==> config.mk <==
export PLATFORM = asap7
export DESIGN_NAME = fft_sched_flat
export DESIGN_NICKNAME = d
export VERILOG_FILES = /design/src/rtl/fft_sched_if.sv /design/src/rtl/fft_sched.sv /design/src/flat_wrapper.sv
export SDC_FILE = /design/constraint.sdc
export NUM_CORES = 1
export LEC_CHECK = 0
export BUFFER_PORTS_ARGS = -buffer_cell BUFx2_ASAP7_75t_R
export CAP_MARGIN = 30
export CORE_ASPECT_RATIO = 1.2
export CORE_UTILIZATION = 57
export CORNER = TC
export DETAILED_ROUTE_END_ITERATION = 8
export PLACE_DENSITY = 0.81
export SLEW_MARGIN = 20
export SYNTH_ARGS = -nofsm -noshare
export SYNTH_HDL_FRONTEND = slang
export SYNTH_SLANG_ARGS = --single-unit
==> constraint.sdc <==
# times in ps, capacitances in fF
create_clock -name clk_i -period 310 [get_ports clk_i]
set_clock_uncertainty 20 [all_clocks]
set_input_delay 46.5 -clock clk_i [delete_from_list [all_inputs] [get_ports clk_i]]
set_output_delay 46.5 -clock clk_i [all_outputs]
set_load 5 [all_outputs]
==> src/rtl/fft_sched_if.sv <==
// Bus bundle between the FFT scheduler and its sample memory / butterfly datapath.
interface fft_sched_if #(
    parameter int unsigned N_POINTS = 16
);
    localparam int unsigned L  = $clog2(N_POINTS);
    localparam int unsigned SW = (L > 1) ? $clog2(L) : 1;

    logic          start_i;
    logic          busy_o;
    logic          done_o;
    logic          rd_en_o;
    logic [L-1:0]  rd_addr_a_o;
    logic [L-1:0]  rd_addr_b_o;
    logic [L-2:0]  tw_addr_o;
    logic          wr_en_o;
    logic [L-1:0]  wr_addr_a_o;
    logic [L-1:0]  wr_addr_b_o;
    logic [SW-1:0] stage_o;

    // Scheduler side
    modport master (
        input  start_i,
        output busy_o, done_o, rd_en_o, rd_addr_a_o, rd_addr_b_o, tw_addr_o,
        output wr_en_o, wr_addr_a_o, wr_addr_b_o, stage_o
    );

    // Memory / datapath side
    modport slave (
        output start_i,
        input  busy_o, done_o, rd_en_o, rd_addr_a_o, rd_addr_b_o, tw_addr_o,
        input  wr_en_o, wr_addr_a_o, wr_addr_b_o, stage_o
    );
endinterface

==> src/rtl/fft_sched.sv <==
// In-place radix-2 FFT address scheduler: issues one butterfly per cycle per
// stage, inserts a pipeline-drain gap between stages, and delays the read
// strobe/addresses to form the writeback strobe/addresses.
// Optional macro FFT_SCHED_BITREV_EN: bit-reverse stage-0 read addresses.
module fft_sched #(
    parameter int unsigned N_POINTS = 16,
    parameter int unsigned RD_LAT   = 1,
    parameter int unsigned BFLY_LAT = 1
) (
    input logic         clk_i,
    input logic         rst_n,
    fft_sched_if.master bus
);
    localparam int unsigned L        = $clog2(N_POINTS);
    localparam int unsigned SW       = (L > 1) ? $clog2(L) : 1;
    localparam int unsigned KW       = L - 1;
    localparam int unsigned PIPE_LAT = RD_LAT + BFLY_LAT;
    localparam int unsigned GW       = $clog2(PIPE_LAT + 1);

    localparam logic [KW-1:0] K_LAST = KW'(N_POINTS / 2 - 1);
    localparam logic [SW-1:0] S_LAST = SW'(L - 1);
    localparam logic [GW-1:0] G_LAST = GW'(PIPE_LAT - 1);

    typedef enum logic [1:0] {IDLE, RUN, GAP, DONE} state_t;

    state_t        state_q, state_d;
    logic [KW-1:0] k_q, k_d;
    logic [SW-1:0] s_q, s_d;
    logic [GW-1:0] g_q, g_d;
    logic          issue_c, busy_c, done_c;

    logic [L-1:0]  h_c, p_c, a_c, b_c, a_rd_c, b_rd_c;
    logic [L-2:0]  tw_c;

    logic          rd_en_q, busy_q, done_q;
    logic [L-1:0]  rd_a_q, rd_b_q, nat_a_q, nat_b_q;
    logic [L-2:0]  tw_q;
    logic [SW-1:0] stage_q;

    logic          pipe_en_q [PIPE_LAT];
    logic [L-1:0]  pipe_a_q  [PIPE_LAT];
    logic [L-1:0]  pipe_b_q  [PIPE_LAT];

    // State and counter registers
    always_ff @(posedge clk_i or negedge rst_n) begin
        if (!rst_n) begin
            state_q <= IDLE;
            k_q     <= '0;
            s_q     <= '0;
            g_q     <= '0;
        end else begin
            state_q <= state_d;
            k_q     <= k_d;
            s_q     <= s_d;
            g_q     <= g_d;
        end
    end

    // Next-state, counter updates and per-cycle decode
    always_comb begin
        state_d = state_q;
        k_d     = k_q;
        s_d     = s_q;
        g_d     = g_q;
        issue_c = 1'b0;
        busy_c  = 1'b0;
        done_c  = 1'b0;
        unique case (state_q)
            IDLE: begin
                if (bus.start_i) begin
                    state_d = RUN;
                    k_d     = '0;
                    s_d     = '0;
                    g_d     = '0;
                end
            end
            RUN: begin
                issue_c = 1'b1;
                busy_c  = 1'b1;
                if (k_q == K_LAST) begin
                    state_d = GAP;
                    g_d     = '0;
                end else begin
                    k_d = k_q + KW'(1);
                end
            end
            GAP: begin
                busy_c = 1'b1;
                if (g_q == G_LAST) begin
                    k_d = '0;
                    if (s_q == S_LAST) begin
                        state_d = DONE;
                    end else begin
                        state_d = RUN;
                        s_d     = s_q + SW'(1);
                    end
                end else begin
                    g_d = g_q + GW'(1);
                end
            end
            DONE: begin
                done_c = 1'b1;
                if (bus.start_i) begin
                    state_d = RUN;
                    k_d     = '0;
                    s_d     = '0;
                    g_d     = '0;
                end else begin
                    state_d = IDLE;
                end
            end
            default: state_d = IDLE;
        endcase
    end

    // Natural-order butterfly addresses and twiddle index for (s, k)
    always_comb begin
        h_c  = L'(1) << s_q;
        p_c  = L'(k_q) & (h_c - L'(1));
        a_c  = (((L'(k_q) >> s_q) << s_q) << 1) | p_c;
        b_c  = a_c + h_c;
        tw_c = (L-1)'(p_c << (S_LAST - s_q));
    end

`ifdef FFT_SCHED_BITREV_EN
    logic [L-1:0] a_rev_c, b_rev_c;

    // Stage-0 reads fetch from bit-reversed locations so input can be stored naturally
    always_comb begin
        a_rev_c = '0;
        b_rev_c = '0;
        for (int i = 0; i < int'(L); i++) begin
            a_rev_c[i] = a_c[int'(L) - 1 - i];
            b_rev_c[i] = b_c[int'(L) - 1 - i];
        end
        a_rd_c = (s_q == '0) ? a_rev_c : a_c;
        b_rd_c = (s_q == '0) ? b_rev_c : b_c;
    end
`else
    assign a_rd_c = a_c;
    assign b_rd_c = b_c;
`endif

    // Registered issue-side outputs
    always_ff @(posedge clk_i or negedge rst_n) begin
        if (!rst_n) begin
            rd_en_q <= 1'b0;
            busy_q  <= 1'b0;
            done_q  <= 1'b0;
            rd_a_q  <= '0;
            rd_b_q  <= '0;
            nat_a_q <= '0;
            nat_b_q <= '0;
            tw_q    <= '0;
            stage_q <= '0;
        end else begin
            rd_en_q <= issue_c;
            busy_q  <= busy_c;
            done_q  <= done_c;
            rd_a_q  <= issue_c ? a_rd_c : '0;
            rd_b_q  <= issue_c ? b_rd_c : '0;
            nat_a_q <= issue_c ? a_c : '0;
            nat_b_q <= issue_c ? b_c : '0;
            tw_q    <= issue_c ? tw_c : '0;
            stage_q <= s_q;
        end
    end

    // Writeback delay line: read strobe and natural addresses delayed by PIPE_LAT
    always_ff @(posedge clk_i or negedge rst_n) begin
        if (!rst_n) begin
            for (int i = 0; i < int'(PIPE_LAT); i++) begin
                pipe_en_q[i] <= 1'b0;
                pipe_a_q[i]  <= '0;
                pipe_b_q[i]  <= '0;
            end
        end else begin
            pipe_en_q[0] <= rd_en_q;
            pipe_a_q[0]  <= nat_a_q;
            pipe_b_q[0]  <= nat_b_q;
            for (int i = 1; i < int'(PIPE_LAT); i++) begin
                pipe_en_q[i] <= pipe_en_q[i-1];
                pipe_a_q[i]  <= pipe_a_q[i-1];
                pipe_b_q[i]  <= pipe_b_q[i-1];
            end
        end
    end

    assign bus.busy_o      = busy_q;
    assign bus.done_o      = done_q;
    assign bus.rd_en_o     = rd_en_q;
    assign bus.rd_addr_a_o = rd_a_q;
    assign bus.rd_addr_b_o = rd_b_q;
    assign bus.tw_addr_o   = tw_q;
    assign bus.stage_o     = stage_q;
    assign bus.wr_en_o     = pipe_en_q[PIPE_LAT-1];
    assign bus.wr_addr_a_o = pipe_a_q[PIPE_LAT-1];
    assign bus.wr_addr_b_o = pipe_b_q[PIPE_LAT-1];

endmodule
==> src/flat_wrapper.sv <==
// flat-port wrapper written by rule: the top's interface ports become plain ports
module fft_sched_flat 
#(
    parameter int unsigned N_POINTS = 16,
    parameter int unsigned RD_LAT   = 1,
    parameter int unsigned BFLY_LAT = 1
)
  (clk_i, rst_n, bus_start_i, bus_busy_o, bus_done_o, bus_rd_en_o, bus_rd_addr_a_o, bus_rd_addr_b_o, bus_tw_addr_o, bus_wr_en_o, bus_wr_addr_a_o, bus_wr_addr_b_o, bus_stage_o);
  fft_sched_if #(.N_POINTS(N_POINTS)) bus_i ();
  input logic clk_i;
  input logic rst_n;
  input wire logic [$bits(bus_i.start_i)-1:0] bus_start_i;
  output wire logic [$bits(bus_i.busy_o)-1:0] bus_busy_o;
  output wire logic [$bits(bus_i.done_o)-1:0] bus_done_o;
  output wire logic [$bits(bus_i.rd_en_o)-1:0] bus_rd_en_o;
  output wire logic [$bits(bus_i.rd_addr_a_o)-1:0] bus_rd_addr_a_o;
  output wire logic [$bits(bus_i.rd_addr_b_o)-1:0] bus_rd_addr_b_o;
  output wire logic [$bits(bus_i.tw_addr_o)-1:0] bus_tw_addr_o;
  output wire logic [$bits(bus_i.wr_en_o)-1:0] bus_wr_en_o;
  output wire logic [$bits(bus_i.wr_addr_a_o)-1:0] bus_wr_addr_a_o;
  output wire logic [$bits(bus_i.wr_addr_b_o)-1:0] bus_wr_addr_b_o;
  output wire logic [$bits(bus_i.stage_o)-1:0] bus_stage_o;
  assign bus_i.start_i = bus_start_i;
  assign bus_busy_o = bus_i.busy_o;
  assign bus_done_o = bus_i.done_o;
  assign bus_rd_en_o = bus_i.rd_en_o;
  assign bus_rd_addr_a_o = bus_i.rd_addr_a_o;
  assign bus_rd_addr_b_o = bus_i.rd_addr_b_o;
  assign bus_tw_addr_o = bus_i.tw_addr_o;
  assign bus_wr_en_o = bus_i.wr_en_o;
  assign bus_wr_addr_a_o = bus_i.wr_addr_a_o;
  assign bus_wr_addr_b_o = bus_i.wr_addr_b_o;
  assign bus_stage_o = bus_i.stage_o;
  fft_sched #(.N_POINTS(N_POINTS), .RD_LAT(RD_LAT), .BFLY_LAT(BFLY_LAT)) u_core (.clk_i(clk_i), .rst_n(rst_n), .bus(bus_i));
endmodule
Word-level counts from Yosys, hierarchy flattened
Cells that the tools add are included.
- bits in registers: 43
- output and inout bits: 25
- add/sub/neg operators: 6
- muxes and demuxes: 23
- reduce and logical (&&, ||, !) cells: 8
- shift operators: 4
- equal/unequal tests: 13
- bitwise operators: 2
- operators with widths (kind ; number):
    two-way mux 2 bit ; 9
    two-way mux 3 bit ; 4
    case mux 3 bit (3 select lines) ; 1
    AND reduction 3 bit ; 3
    two-way mux 4 bit ; 2
    != test 2 bit (second input constant) ; 4
    case mux 2 bit (4 select lines) ; 1
    left shift 4 x 2 -> 3 bit ; 2
    equality test 2 bit (second input constant) ; 3
    != test 2 x 1 -> 1 bit (second input constant) ; 3
    case mux 2 bit (3 select lines) ; 1
    adder 2 x 1 -> 2 bit (second input constant) ; 2
    adder 4 bit ; 1
    AND 3 x 4 -> 4 bit ; 1
    equality test 2 x 1 -> 1 bit (second input constant) ; 2
    two-way mux 1 bit ; 4
    bitwise OR 4 bit ; 1
    case mux 2 bit (2 select lines) ; 1
    AND reduction 4 bit ; 1
    OR reduction 2 bit ; 2
    left shift 1 x 2 -> 4 bit (first input constant) ; 1
    >> shifter 3 x 2 -> 4 bit ; 1
    subtractor 4 x 1 -> 4 bit (second input constant) ; 1
    adder 3 x 1 -> 3 bit (second input constant) ; 1
    other kinds (4) ; 4

Longest topological paths before layout
Gate-level depths: netlist (run 1).
- word-level depth: 6
- mapped depth: 5
- mapped depth without buffers: 4

Worst setup path after synthesis (run 1)
Ideal clock, no wire load.
- kind: register to register
- start point: register u_core.s_q[0]
- end point: register u_core.s_q[0]
- data arrival time: 186.8 ps
- data required time: 269.5 ps
- library setup time: 20.5 ps
- stages on the path, launching flop included: 6
- clock period less this slack: 227.2 ps
- path slack: 82.8 ps
- cells stage by stage: DFFASRHQNx1 -> BUFx6f -> OR2x6 -> AND3x1 -> AND4x1 -> AO221x2
- longest elaborated chain between the ends: 4
- elaborated cells on any way between the ends: 7
- classes of those cells: 1 x add/sub; 2 x eq/ne; 3 x mux; 1 x reduce/logical
- ends and longest elaborated chain (what ; RTL line ; source):
    start: declaration ; fft_sched.sv:28 ; logic [SW-1:0] s_q, s_d;
    start signal: assignment ; fft_sched.sv:49 ; s_q <= '0;
    start signal: assignment ; fft_sched.sv:54 ; s_q <= s_d;
    adder 2 x 1 -> 2 bit ; fft_sched.sv:95 ; s_d = s_q + SW'(1);
    two-way mux 2 bit ; fft_sched.sv:91 ; if (s_q == S_LAST) begin
    two-way mux 2 bit ; fft_sched.sv:89 ; if (g_q == G_LAST) begin
    case mux 2 bit (2 select lines) ; fft_sched.sv:68 ; unique case (state_q)
Parallel ways exist; a longest one is shown, timed or not. The select of a mux whose other input is x is not followed.
A chain may end at the register's enable or synchronous reset.

Final worst setup path (run 1)
- start point: register u_core.state_q[1]
- end point: register u_core.rd_a_q[0] (netlist: u_core.bus.rd_addr_a_o[0])
- longest elaborated chain between the ends: 3
- ends and longest elaborated chain (what ; RTL line ; source):
    start: declaration ; fft_sched.sv:26 ; state_t state_q, state_d;
    start signal: assignment ; fft_sched.sv:52 ; state_q <= state_d;
    equality test 2 x 1 -> 1 bit ; fft_sched.sv:68 ;
    two-way mux 1 bit ; fft_sched.sv:68 ;
    two-way mux 4 bit ; fft_sched.sv:160 ; rd_a_q <= issue_c ? a_rd_c : '0;
    end signal: assignment ; fft_sched.sv:160 ;
    end: declaration ; fft_sched.sv:36 ; logic [L-1:0] rd_a_q, rd_b_q, nat_a_q, nat_b_q;
Every way passes these cells.

==> metrics.md, run 1 <==
| Metric | Value |
|---|---|
| Routability congestion estimate from global placement | `between 0.4 and 0.5` |
| Latest clock arrival within the worst-skew pair | `54 ps` |
| Core Area | `44.5 µm²` |
| Worst Path Arrival | `284 ps` |
| Synth area leader | `DFFASRHQNx1` |
| Count of unresolved DRC violations after routing | `0` |
| Layout Area Growth over Synthesis | `19.7%` |
| Count of input and output buffers | `27` |
| Net count, final | `232` |
| Total negative slack for setup checks | `0 ps` |
| Max-cap viol count | `0` |
| Number of filler instances in the final layout | `roughly 230` |
| Number of DRC markers after the initial detailed-route iteration | `41` |
| Via density | `5.08` |
| Syn Inst Count | `164` |
| Total cell area at the placement stage | `30.1 µm²` |
| Average instance area after synthesis | `approximately 0.16 µm²` |
| Setup violations, final | `0` |
| Io pins | `28` |
| Busiest grt layer | `M3` |
| Tcrit/Tclk final | `81.7%` |
| Final-report max-slew violation count | `0` |
| Number of sinks on the clock net | `43` |
| M4 global-route usage | `2.33%` |
| Maximum clock path buffer count | `2` |
| Hold_ws | `-1.41 ps` |
| Post-CTS setup buffer count | `0` |
| Number of library cell types mapped by synthesis | `26` |
| Period minus WS final | `253 ps` |
| Clk slew on worst S/H paths | `between 30 and 40 ps` |
| Wire length per cell | `1.22 µm` |
| Antenna Nets Post-Route | `0` |
| Data required time at the worst endpoint | `approximately 340 ps` |
| Setup repair after global routing missed its margin | `no` |
| Cell at the root of the clock tree | `BUFx2` |
| Antenna Cells | `0` |
| Commonest cells after routing, fill and taps aside | `INVx1, DFFASRHQNx1, TIEHIx1, BUFx2, AO21x1` |
| Leading post-synthesis cells by cell area | `DFFASRHQNx1, INVx1, AO21x1` |
| Combined area of all synthesized cells | `around 26 µm²` |
| CTS tree | `done` |
| Fmax | `about 4 GHz` |
| Slack of the worst reg-to-reg path | `57 ps` |
| Router iterations before antenna repair | `3` |
| Pin count of the biggest net entering global routing | `44` |
| Startpoint of the worst register-to-register path | `u_core.state_q[1]` |
| Status | `finished with violations` |
| Routed length on M3 | `195 µm` |
| Horizontal die dimension | `8.14 µm` |
| Total power density per cell area | `19400 nW/µm²` |
| Transition time at the pin with the least slew margin | `187 ps` |
| M2 wire length | `roughly 110 µm` |
| Sequential cell area fraction in the yosys report | `63.1%` |
| Startpoint of the most critical setup path | `u_core.state_q[1]` |
| Area fraction of the dominant cell type after synthesis | `63.1%` |
| Number of buffers added by the clock tree synthesis step | `5` |
| Violated checks | `hold timing` |
| Die Span Y | `between 9 and 10 µm` |
| Via total after detailed routing | `1444` |
| Cell row count | `27` |
| Synthesis Warnings | `1` |
| Critical Path Sink Type | `flop` |
| Hold/Removal Path Class | `in2async` |
| Routed wl M4 | `~24 µm` |
| HPWL reported at the end of detailed placement | `261 µm` |
| Worst supply voltage drop on vdd | `between 0.003 and 0.004 V` |
| CP Max Fanout | `13` |
| Fraction of M3 tracks used by global routing | `13.6%` |
| Layout cell share with drive strength beyond 1 | `27.0%` |
| Detailed Route WL | `347 µm` |
| Count of state elements after synthesis | `43` |
| Worst rel slew slack | `roughly two fifths` |
| Worst Path Class, Setup | `reg2reg` |
| Hold Fails Final Rpt | `4` |
| Worst Setup Start Kind | `flop` |
| Overall track demand over capacity in global routing | `6.22%` |
| Post-route cell area | `around 31 µm²` |
| DIE AREA | `around 76 µm²` |
| M2 layer usage reported by global route | `11.8%` |
| Clock H-tree levels | `2` |
| GRT overflow | `0` |
| Number of global-route vias before repair | `about 1400` |
| Leakage dissipation | `0.0183 µW` |
| Starting density of the core | `roughly 58%` |
| Wire length of the first global-routing pass | `roughly 600 µm` |
==> routing by layer <==
metal / vias up / part of all wire (%)
M1: 570 / -
M2: 806 / 33
M3: 51 / 56
M4: 17 / 6.9
M5: 0 / 4.0
M6: 0 / 0
M7: - / 0
==> state kept, by name, summed over array words and instances (netlist names), 3 cells and up <==
register	flops
u_core.bus.tw_addr_o	3
u_core.pipe_a_q	4
u_core.bus.wr_addr_b_o	4
u_core.pipe_b_q	4
u_core.bus.rd_addr_a_o	4
u_core.k_q	3
u_core.bus.wr_addr_a_o	4
u_core.bus.rd_addr_b_o	4
==> where the power goes <==
| group | internal (µW) | switching (µW) |
|---|---|---|
| Sequential | 215 | 32.5 |
| Combinational | 103 | 164 |
| Clock | 34.7 | 51.4 |
==> what timing repair did <==
action,4_1_cts,5_1_grt
hold buffers,0,1
gates resized for setup,0,0
endpoints found under the hold margin,0,2
==> synth_stat cells <==
master,number
BUFx2,9
OR2x6,1
OR3x2,1
DFFASRHQNx1,43
AO221x2,1
OA211x2,4
NOR2x1,4
OAI22x1,1
XOR2x2,2
AND4x1,1
AND2x2,7
TIEHIx1,1
OR3x1,5
NOR3x1,1
INVx2,1
AO32x1,3
OAI21x1,3
AND3x1,5
BUFx3,3
INVx3,1
AO21x1,8
AOI21x1,1
OA21x2,5
BUFx6f,3
NAND2x1,7
INVx1,43
==> cells by family after synthesis <==
logic type | after synthesis | synth area share (%)
flops | 43 | 63.1
compound gates | 26 | 10.8
simple gates | 32 | 11.6
other cells | 1 | 0.169
buf+inv | 60 | 13.0
xor+xnor | 2 | 1.24
==> through the flow <==
step	instances	utilization, %	worst slack (ps)	power, µW
after floorplan	206	-	82.8	488
after global placement	275	67.7	68.7	516
after detailed placement	275	67.7	63.2	520
after CTS	283	69.3	58.9	603
after global routing	284	69.5	50.7	623
final	284	69.5	56.8	600
==> critical path: stages (launching register included) <==
cell and delay (ps):
DFFASRHQNx1 95, NAND2x1 38, INVx1 43, OA211x2 53
==> worst paths after layout <==
kind	end	depth (start not counted)
setup reg to reg	u_core.bus.rd_addr_a_o[0]	3
hold reg to reg	u_core.bus.wr_addr_b_o[1]	1
min in group clk_i	u_core.g_q[0]	4
setup / recovery	u_core.bus.rd_addr_a_o[0]	3
hold / removal	u_core.bus.busy_o	1
max in group asynchronous	u_core.bus.tw_addr_o[1]	1
==> final cells by class <==
class,instances,area [µm²],area share (%)
Clock buffer,7,0.642,2.08
Clock inverter,1,0.0875,0.283
Inverter,45,2.01,6.51
Multi-Input combinational cell,60,6.11,19.8
Sequential cell,43,16.3,52.7
Tap cell,54,1.57,5.09
Tie cell,43,1.88,6.08
Timing Repair Buffer,31,2.30,7.45
(Power assumes the default switching activity.)
==> run 2: changes to the inputs <==
--- a/config.mk
+++ b/config.mk
@@ -5,13 +5,14 @@
 export SDC_FILE = /design/constraint.sdc
 export NUM_CORES = 1
 export LEC_CHECK = 0
+export ABC_AREA = 1
 export BUFFER_PORTS_ARGS = -buffer_cell BUFx2_ASAP7_75t_R
 export CAP_MARGIN = 30
 export CORE_ASPECT_RATIO = 1.2
-export CORE_UTILIZATION = 57
+export CORE_UTILIZATION = 56
 export CORNER = TC
 export DETAILED_ROUTE_END_ITERATION = 8
-export PLACE_DENSITY = 0.81
+export PLACE_DENSITY = 0.79
 export SLEW_MARGIN = 20
 export SYNTH_ARGS = -nofsm -noshare
 export SYNTH_HDL_FRONTEND = slang
==> constraint.sdc (replaced) <==
# times in ps, capacitances in fF
create_clock -name clk_i -period 260 [get_ports clk_i]
set_clock_uncertainty 20 [all_clocks]
set_input_delay 39 -clock clk_i [delete_from_list [all_inputs] [get_ports clk_i]]
set_output_delay 39 -clock clk_i [all_outputs]
set_load 5 [all_outputs]
==> run 2 against run 1 <==
Compared with the run above:
- clock power increased by 20%
- the flow now finishes without violations
- critical endpoint is now u_core.s_q[0]
- highest routed layer unchanged
- largest power group unchanged
- first-iteration DRC count decreased by 9.8%
- non-clock buffer count increased by 4
- utilization increased by 1.5 points
- count of clock-buffer cells in the layout unchanged
- register-to-register slack got worse by 46 ps
==> metrics.md, run 2 <==
| Metric | Value |
|---|---|
| Maximum clock path buffer count | `2 (unchanged)` |
| Synthesis Warnings | `1 (unchanged)` |
| CTS tree | `done` |
| Cell at the root of the clock tree | `BUFx2` |
| Startpoint of the worst register-to-register path | `u_core.state_q[1]` |
| Net count, final | `240 (+3.4%)` |
| Detailed Route WL | `345 µm (-0.58%)` |
| Max-cap viol count | `0 (unchanged)` |
| Most numerous cell types in the synthesized netlist | `INVx1, DFFASRHQNx1, NOR2x1` |
| Via density | `4.96 (-2.5%)` |
| Leakage dissipation | `0.0175 µW (-4.3%)` |
| Antenna Nets Post-Route | `0 (unchanged)` |
| Count of unresolved DRC violations after routing | `0 (unchanged)` |
| Routed wl M4 | `24 µm (unchanged)` |
| End of the worst register-to-register path | `u_core.s_q[0]` |
| Hold Fails Final Rpt | `0 (-4)` |
| Data required time at the worst endpoint | `278 ps (-63 ps)` |
| Number of buffers added by the clock tree synthesis step | `5 (unchanged)` |
| Count of input and output buffers | `27 (unchanged)` |
| Commonest cells after routing, fill and taps aside | `INVx1, DFFASRHQNx1, TIEHIx1, BUFx2, NOR2x1` |
| GRT overflow | `0 (unchanged)` |
| Number of DRC markers after the initial detailed-route iteration | `37 (-9.8%)` |
| Syn Inst Count | `163 (-0.61%)` |
| Hold/Removal Path Class | `in2async` |
| Total negative slack for setup checks | `0 ps (unchanged)` |
| Antenna Cells | `0 (unchanged)` |
| Cell row count | `27 (unchanged)` |
| Number of library cell types mapped by synthesis | `19 (-27%)` |
| Worst supply voltage drop on vdd | `0.00529 V (+51%)` |
| Via total after detailed routing | `1447 (+0.21%)` |
| Setup repair after global routing missed its margin | `no` |
| Worst-case setup margin in the final layout | `10.5 ps (-46.2 ps)` |
| Wire length per cell | `1.18 µm (-3.3%)` |
| Period minus WS final | `249 ps (-3.77 ps)` |
| Slack of the worst reg-to-reg path | `11 ps (-46 ps)` |
| Layout cell share with drive strength beyond 1 | `25.6% (-1.3 points)` |
| Overall Power | `849 µW (+41%)` |
| Top flip-flop cell by instance count after synthesis | `DFFASRHQNx1` |
| Worst Path Arrival | `267 ps (-16 ps)` |
| Combined area of all synthesized cells | `25.6 µm² (-1.0%)` |
| Area fraction of the dominant cell type after synthesis | `63.8% (+0.65 points)` |
| Number of sinks on the clock net | `43 (unchanged)` |
| Synth area leader | `DFFASRHQNx1` |
| Routed length on M3 | `196 µm (+0.51%)` |
| Cell with the most instances after synthesis | `INVx1` |
| Core Area | `44.5 µm² (unchanged)` |
| Status | `completed` |
| Final Instance Count excl. Fillers | `292 (+2.8%)` |
| Sequential cell area fraction in the yosys report | `63.8% (+0.65 points)` |
| Worst Setup Start Kind | `flop` |
| Layout Area Growth over Synthesis | `23.6%` |
| Fmax | `4.01 GHz (+1.5%)` |
| Total power density per cell area | `26900 nW/µm² (+38%)` |
| Number of placed instances with taps included | `281 (+2.2%)` |
| Worst Path Class, Setup | `reg2reg` |
| Number of global-route vias before repair | `1365 (-1.4%)` |
| Hold_ws | `9.12 ps (+10.5 ps)` |
| Share of flip-flops with an asynchronous set or reset after synthesis | `100% (unchanged)` |
| Horizontal die dimension | `8.17 µm (+0.28%)` |
| Tcrit/Tclk final | `95.9% (+14 points)` |
| Final-report max-slew violation count | `0 (unchanged)` |
| DP Worst Slack | `11.2 ps (-52.0 ps)` |
| CP Max Fanout | `5 (-8)` |
| Worst rel slew slack | `42.1% (+0.67 points)` |
| Transition time at the pin with the least slew margin | `185 ps (-2.15 ps)` |
| Count of state elements after synthesis | `43 (unchanged)` |
| DIE AREA | `76.8 µm² (+0.57%)` |
| Setup violations, final | `0 (unchanged)` |
| Router iterations before antenna repair | `3 (unchanged)` |
| Clk slew on worst S/H paths | `37 ps (about the same)` |
| Wire length of the first global-routing pass | `601 µm (unchanged)` |
| Io pins | `28 (unchanged)` |
| Leading post-synthesis cells by cell area | `DFFASRHQNx1, INVx1, NOR2x1` |
| Count of cells along the worst register-to-register path | `5 (+2)` |
| Latest clock arrival within the worst-skew pair | `54 ps (about the same)` |
| Critical Path Sink Type | `flop` |
| M2 wire length | `111 µm (-1.8%)` |
| Starting density of the core | `57.5% (-0.59 points)` |
| Pin count of the biggest net entering global routing | `44 (unchanged)` |
| Overall track demand over capacity in global routing | `6.27% (+0.053 points)` |
| Routability congestion estimate from global placement | `0.485 (+0.85%)` |
| HPWL reported at the end of detailed placement | `266 µm (+1.9%)` |
| Average instance area after synthesis | `0.157 µm² (-0.41%)` |
| Clock H-tree levels | `2 (unchanged)` |
| Die Span Y | `9.40 µm (+0.29%)` |
-- run 2: cell count changes after synthesis, sizes merged, moves of 3 or more --
cell and delta:
AOI21 +4, AO21 -3, NOR2 +15, OA211 -4, OR3 -5, AND2 -4
NOR3 +3, BUF -5
-- run 2: critical path, stage by stage (launching register included) --
cell and delay [ps]:
DFFASRHQNx1 90, XOR2x2 51, NOR2x1 20, INVx1 22
AOI21x1 18, NOR2x2 12
-- run 2: what timing repair did --
| item | in CTS | in global routing |
|---|---|---|
| hold endpoints to repair | 35 | 1 |
| hold buffers | 1 | 1 |
| setup endpoints to repair | 0 | 2 |
| gates resized for setup | 0 | 1 |
| setup buffers | 0 | 1 |
-- run 2: worst max-delay path by stage --
stage	start	end	slack, ps
global route	u_core.state_q[1]	u_core.s_q[0]	2
CTS	u_core.state_q[0]	u_core.s_q[0]	6
finish	u_core.state_q[1]	u_core.s_q[0]	11
global placement	u_core.state_q[0]	u_core.state_q[0]	15
detailed placement	u_core.state_q[0]	u_core.state_q[0]	11
floorplan	u_core.state_q[1]	u_core.s_q[0]	18
-- run 2: metal layers --
layer | track usage (%) | part of all wire, %
M2 | 11.4 | 32
M3 | 14.0 | 57
M4 | 2.86 | 7.0
M5 | 2.32 | 3.5
M6 | 0 | 0
M7 | 0 | 0
-- run 2: kinds of logic (layout without fill, tap and decap cells) --
logic type | count (synthesis) | in the layout | synth area share (%)
AO/OA/AOI/OAI | 22 | 22 | 9.07
XOR/XNOR | 1 | 1 | 0.627
buffers and inverters | 57 | 90 | 11.2
flip-flops | 43 | 43 | 63.8
other | 1 | 43 | 0.171
AND/OR/NAND/NOR | 39 | 39 | 15.2
-- run 2: layout make-up --
| type | count | area, µm² |
|---|---|---|
| tie cells | 43 | 1.88 |
| repair buffers | 35 | 2.64 |
| multi-input cells | 62 | 6.36 |
| inverters | 47 | 2.11 |
| clock buffers | 7 | 0.642 |
| well taps | 54 | 1.57 |
| flip-flops and latches | 43 | 16.3 |
| fillers | 248 | 12.9 |
| clock inverters | 1 | 0.0875 |
-- run 2: report_power, final --
| group | switching (µW) | internal [µW] | total [µW] |
|---|---|---|---|
| Clock | 62.0 | 41.3 | 103 |
| Combinational | 265 | 151 | 416 |
| Sequential | 41.1 | 289 | 330 |
-- run 2: stage by stage --
| stage | area, µm² | utilization [%] |
|---|---|---|
| floorplan | 27.4 | - |
| global placement | 30.6 | 68.8 |
| detailed placement | 30.6 | 68.8 |
| CTS | 31.4 | 70.6 |
| global route | 31.6 | 71.0 |
| finish | 31.6 | 71.0 |
==> run 3: changes to the inputs <==
--- a/config.mk
+++ b/config.mk
@@ -5,14 +5,15 @@
 export SDC_FILE = /design/constraint.sdc
 export NUM_CORES = 1
 export LEC_CHECK = 0
-export ABC_AREA = 1
 export BUFFER_PORTS_ARGS = -buffer_cell BUFx2_ASAP7_75t_R
 export CAP_MARGIN = 30
+export CELL_PAD_IN_SITES_DETAIL_PLACEMENT = 1
+export CELL_PAD_IN_SITES_GLOBAL_PLACEMENT = 2
 export CORE_ASPECT_RATIO = 1.2
-export CORE_UTILIZATION = 56
+export CORE_UTILIZATION = 39
 export CORNER = TC
 export DETAILED_ROUTE_END_ITERATION = 8
-export PLACE_DENSITY = 0.79
+export PLACE_DENSITY_LB_ADDON = 0.1
 export SLEW_MARGIN = 20
 export SYNTH_ARGS = -nofsm -noshare
 export SYNTH_HDL_FRONTEND = slang
==> run 3 against run 2 <==
Compared with the run above:
- clock power about the same
- critical path depth down 2
- power fell by 14%
- cell area rose by 0.51%
- critical path type unchanged
==> metrics.md, run 3 (synthesis gave the netlist of run 1 again) <==
| Metric | Value |
|---|---|
| Status | `completed` |
| Worst supply voltage drop on vdd | `0.00391 V (-26%)` |
| Leakage dissipation | `0.0190 µW (+8.4%)` |
| Via total after detailed routing | `1474 (+1.9%)` |
| Busiest grt layer | `M3` |
| Commonest cells after routing, fill and taps aside | `INVx1, DFFASRHQNx1, TIEHIx1, BUFx2, AO21x1` |
| Clock H-tree levels | `2 (unchanged)` |
| Worst-case setup margin in the final layout | `11.0 ps (+0.486 ps)` |
| Latest clock arrival within the worst-skew pair | `56 ps (+2 ps)` |
| Routed length on M3 | `260 µm (+33%)` |
| CTS tree | `done` |
| Cell at the slowest stage of the critical path | `DFFASRHQNx1` |
| Slack of the worst reg-to-reg path | `11 ps (about the same)` |
| Wire length of the first global-routing pass | `714 µm (+19%)` |
| Starting density of the core | `40.4% (-17 points)` |
| Hold Fails Final Rpt | `0 (unchanged)` |
| Layout Area Growth over Synthesis | `23.0%` |
| Cell at the root of the clock tree | `BUFx2` |
| Count of unresolved DRC violations after routing | `0 (unchanged)` |
| Startpoint of the worst register-to-register path | `u_core.state_q[1]` |
| Worst rel slew slack | `75.5% (+33 points)` |
| Pin count of the biggest net entering global routing | `44 (unchanged)` |
| Overall Power | `730 µW (-14%)` |
| Number of filler instances in the final layout | `439 (+77%)` |
| Data required time at the worst endpoint | `291 ps (+13 ps)` |
| Io pins | `28 (unchanged)` |
| Startpoint of the most critical setup path | `u_core.state_q[1]` |
| M2 layer usage reported by global route | `9.48% (-1.9 points)` |
| DIE AREA | `103 µm² (+34%)` |
| Hold/Removal Path Class | `in2async` |
| Wire length per cell | `1.44 µm (+22%)` |
| GRT overflow | `0 (unchanged)` |
| End of the worst register-to-register path | `u_core.bus.rd_addr_b_o[2]` |
| Detailed Route WL | `431 µm (+25%)` |
| M2 wire length | `127 µm (+14%)` |
| Period minus WS final | `249 ps (-0.486 ps)` |
| Count of input and output buffers | `27 (unchanged)` |
| Cells along the critical path | `NAND2x1 > INVx1 > OA211x2` |
| Router iterations before antenna repair | `3 (unchanged)` |
| M4 global-route usage | `2.01% (-0.84 points)` |
| Maximum clock path buffer count | `2 (unchanged)` |
| Die Span Y | `10.9 µm (+16%)` |
| Final-report max-slew violation count | `0 (unchanged)` |
| Number of sinks on the clock net | `43 (unchanged)` |
| End of the critical path | `u_core.bus.rd_addr_b_o[2]` |
| Number of global-route vias before repair | `1523 (+12%)` |
| Max-cap viol count | `0 (unchanged)` |
| Total negative slack for setup checks | `0 ps (unchanged)` |
| Layout cell share with drive strength beyond 1 | `28.8% (+3.2 points)` |
| Worst Setup Start Kind | `flop` |
| Via density | `4.91 (-0.85%)` |
| Net count, final | `238 (-0.83%)` |
| Fraction of M3 tracks used by global routing | `13.3% (-0.77 points)` |
| Clk slew on worst S/H paths | `41 ps (+3 ps)` |
| Total power density per cell area | `23000 nW/µm² (-14%)` |
| Number of buffers added by the clock tree synthesis step | `5 (unchanged)` |
| Transition time at the pin with the least slew margin | `78.5 ps (-107 ps)` |
| CP Max Fanout | `13 (+8)` |
| Critical Path Max Stage Delay | `91 ps (+2 ps)` |
| Worst Path Class, Setup | `reg2reg` |
| Worst Path Arrival | `280 ps (+13 ps)` |
| HPWL reported at the end of detailed placement | `335 µm (+26%)` |
| Core Area | `63.9 µm² (+44%)` |
| Fmax | `4.02 GHz (+0.20%)` |
| Overall track demand over capacity in global routing | `5.60% (-0.67 points)` |
| Setup repair after global routing missed its margin | `no` |
| Tcrit/Tclk final | `95.8% (-0.19 points)` |
| DP Worst Slack | `19.0 ps (+7.87 ps)` |
| Cell row count | `32 (+19%)` |
| Routability congestion estimate from global placement | `0.479 (-1.4%)` |
| Number of DRC markers after the initial detailed-route iteration | `43 (+16%)` |
| Count of cells along the worst register-to-register path | `3 (-2)` |
| Setup violations, final | `0 (unchanged)` |
| Antenna Cells | `0 (unchanged)` |
| Critical Path Sink Type | `flop` |
| Horizontal die dimension | `9.43 µm (+15%)` |
| Routed wl M4 | `30 µm (+25%)` |
| Antenna Nets Post-Route | `0 (unchanged)` |
-- run 3: routing by layer --
| layer | up-vias | part of all wire [%] |
|---|---|---|
| M6 | 0 | 0 |
| M4 | 17 | 7.0 |
| M5 | 0 | 3.0 |
| M3 | 54 | 60 |
| M2 | 821 | 29 |
| M1 | 582 | - |
| M7 | - | 0 |
-- run 3: area by class of cell --
cell class / count / area [µm²] / area share [%]
Timing Repair Buffer: 37 / 2.86 / 9.00
Tap cell: 64 / 1.87 / 5.88
Sequential cell: 43 / 16.3 / 51.3
Clock inverter: 1 / 0.0875 / 0.275
Clock buffer: 7 / 0.642 / 2.02
Multi-Input combinational cell: 60 / 6.11 / 19.2
Inverter: 45 / 2.01 / 6.34
Tie cell: 43 / 1.88 / 5.92
-- run 3: worst min-delay path by stage --
stage / end
2_1_floorplan: u_core.bus.busy_o
3_3_place_gp: u_core.bus.wr_addr_b_o[1]
3_5_place_dp: u_core.bus.wr_en_o
4_1_cts: u_core.bus.wr_addr_a_o[3]
5_1_grt: u_core.bus.wr_addr_b_o[3]
6_report: u_core.bus.wr_addr_a_o[3]
-- run 3: worst max-delay path, delay by kind of cell (launching register included) --
family	cells	cell delay, ps
flip-flops	1	91
AO/OA/AOI/OAI	1	53
buffers and inverters	1	42
AND/OR/NAND/NOR	1	36
-- run 3: what timing repair did --
action / in CTS / in global routing
hold endpoints to repair: 45 / 0
hold buffers: 3 / 0
setup buffers: 0 / 0
resized for setup: 0 / 0
-- run 3: where the power goes --
group / switching, µW / internal (µW)
Clock: 62.3 / 41.3
Sequential: 31.5 / 256
Combinational: 208 / 131
Total: 302 / 428
-- run 3: stage by stage --
stage / utilization (%) / hold WS [ps] / cell area [µm²] / cells
2_1_floorplan: - / -2.16 / 27.7 / 206
3_3_place_gp: 48.2 / 26.6 / 30.8 / 289
3_5_place_dp: 48.2 / 27.3 / 30.8 / 289
4_1_cts: 49.7 / 6.65 / 31.8 / 300
5_1_grt: 49.7 / 1.42 / 31.8 / 300
6_report: 49.7 / 5.12 / 31.8 / 300
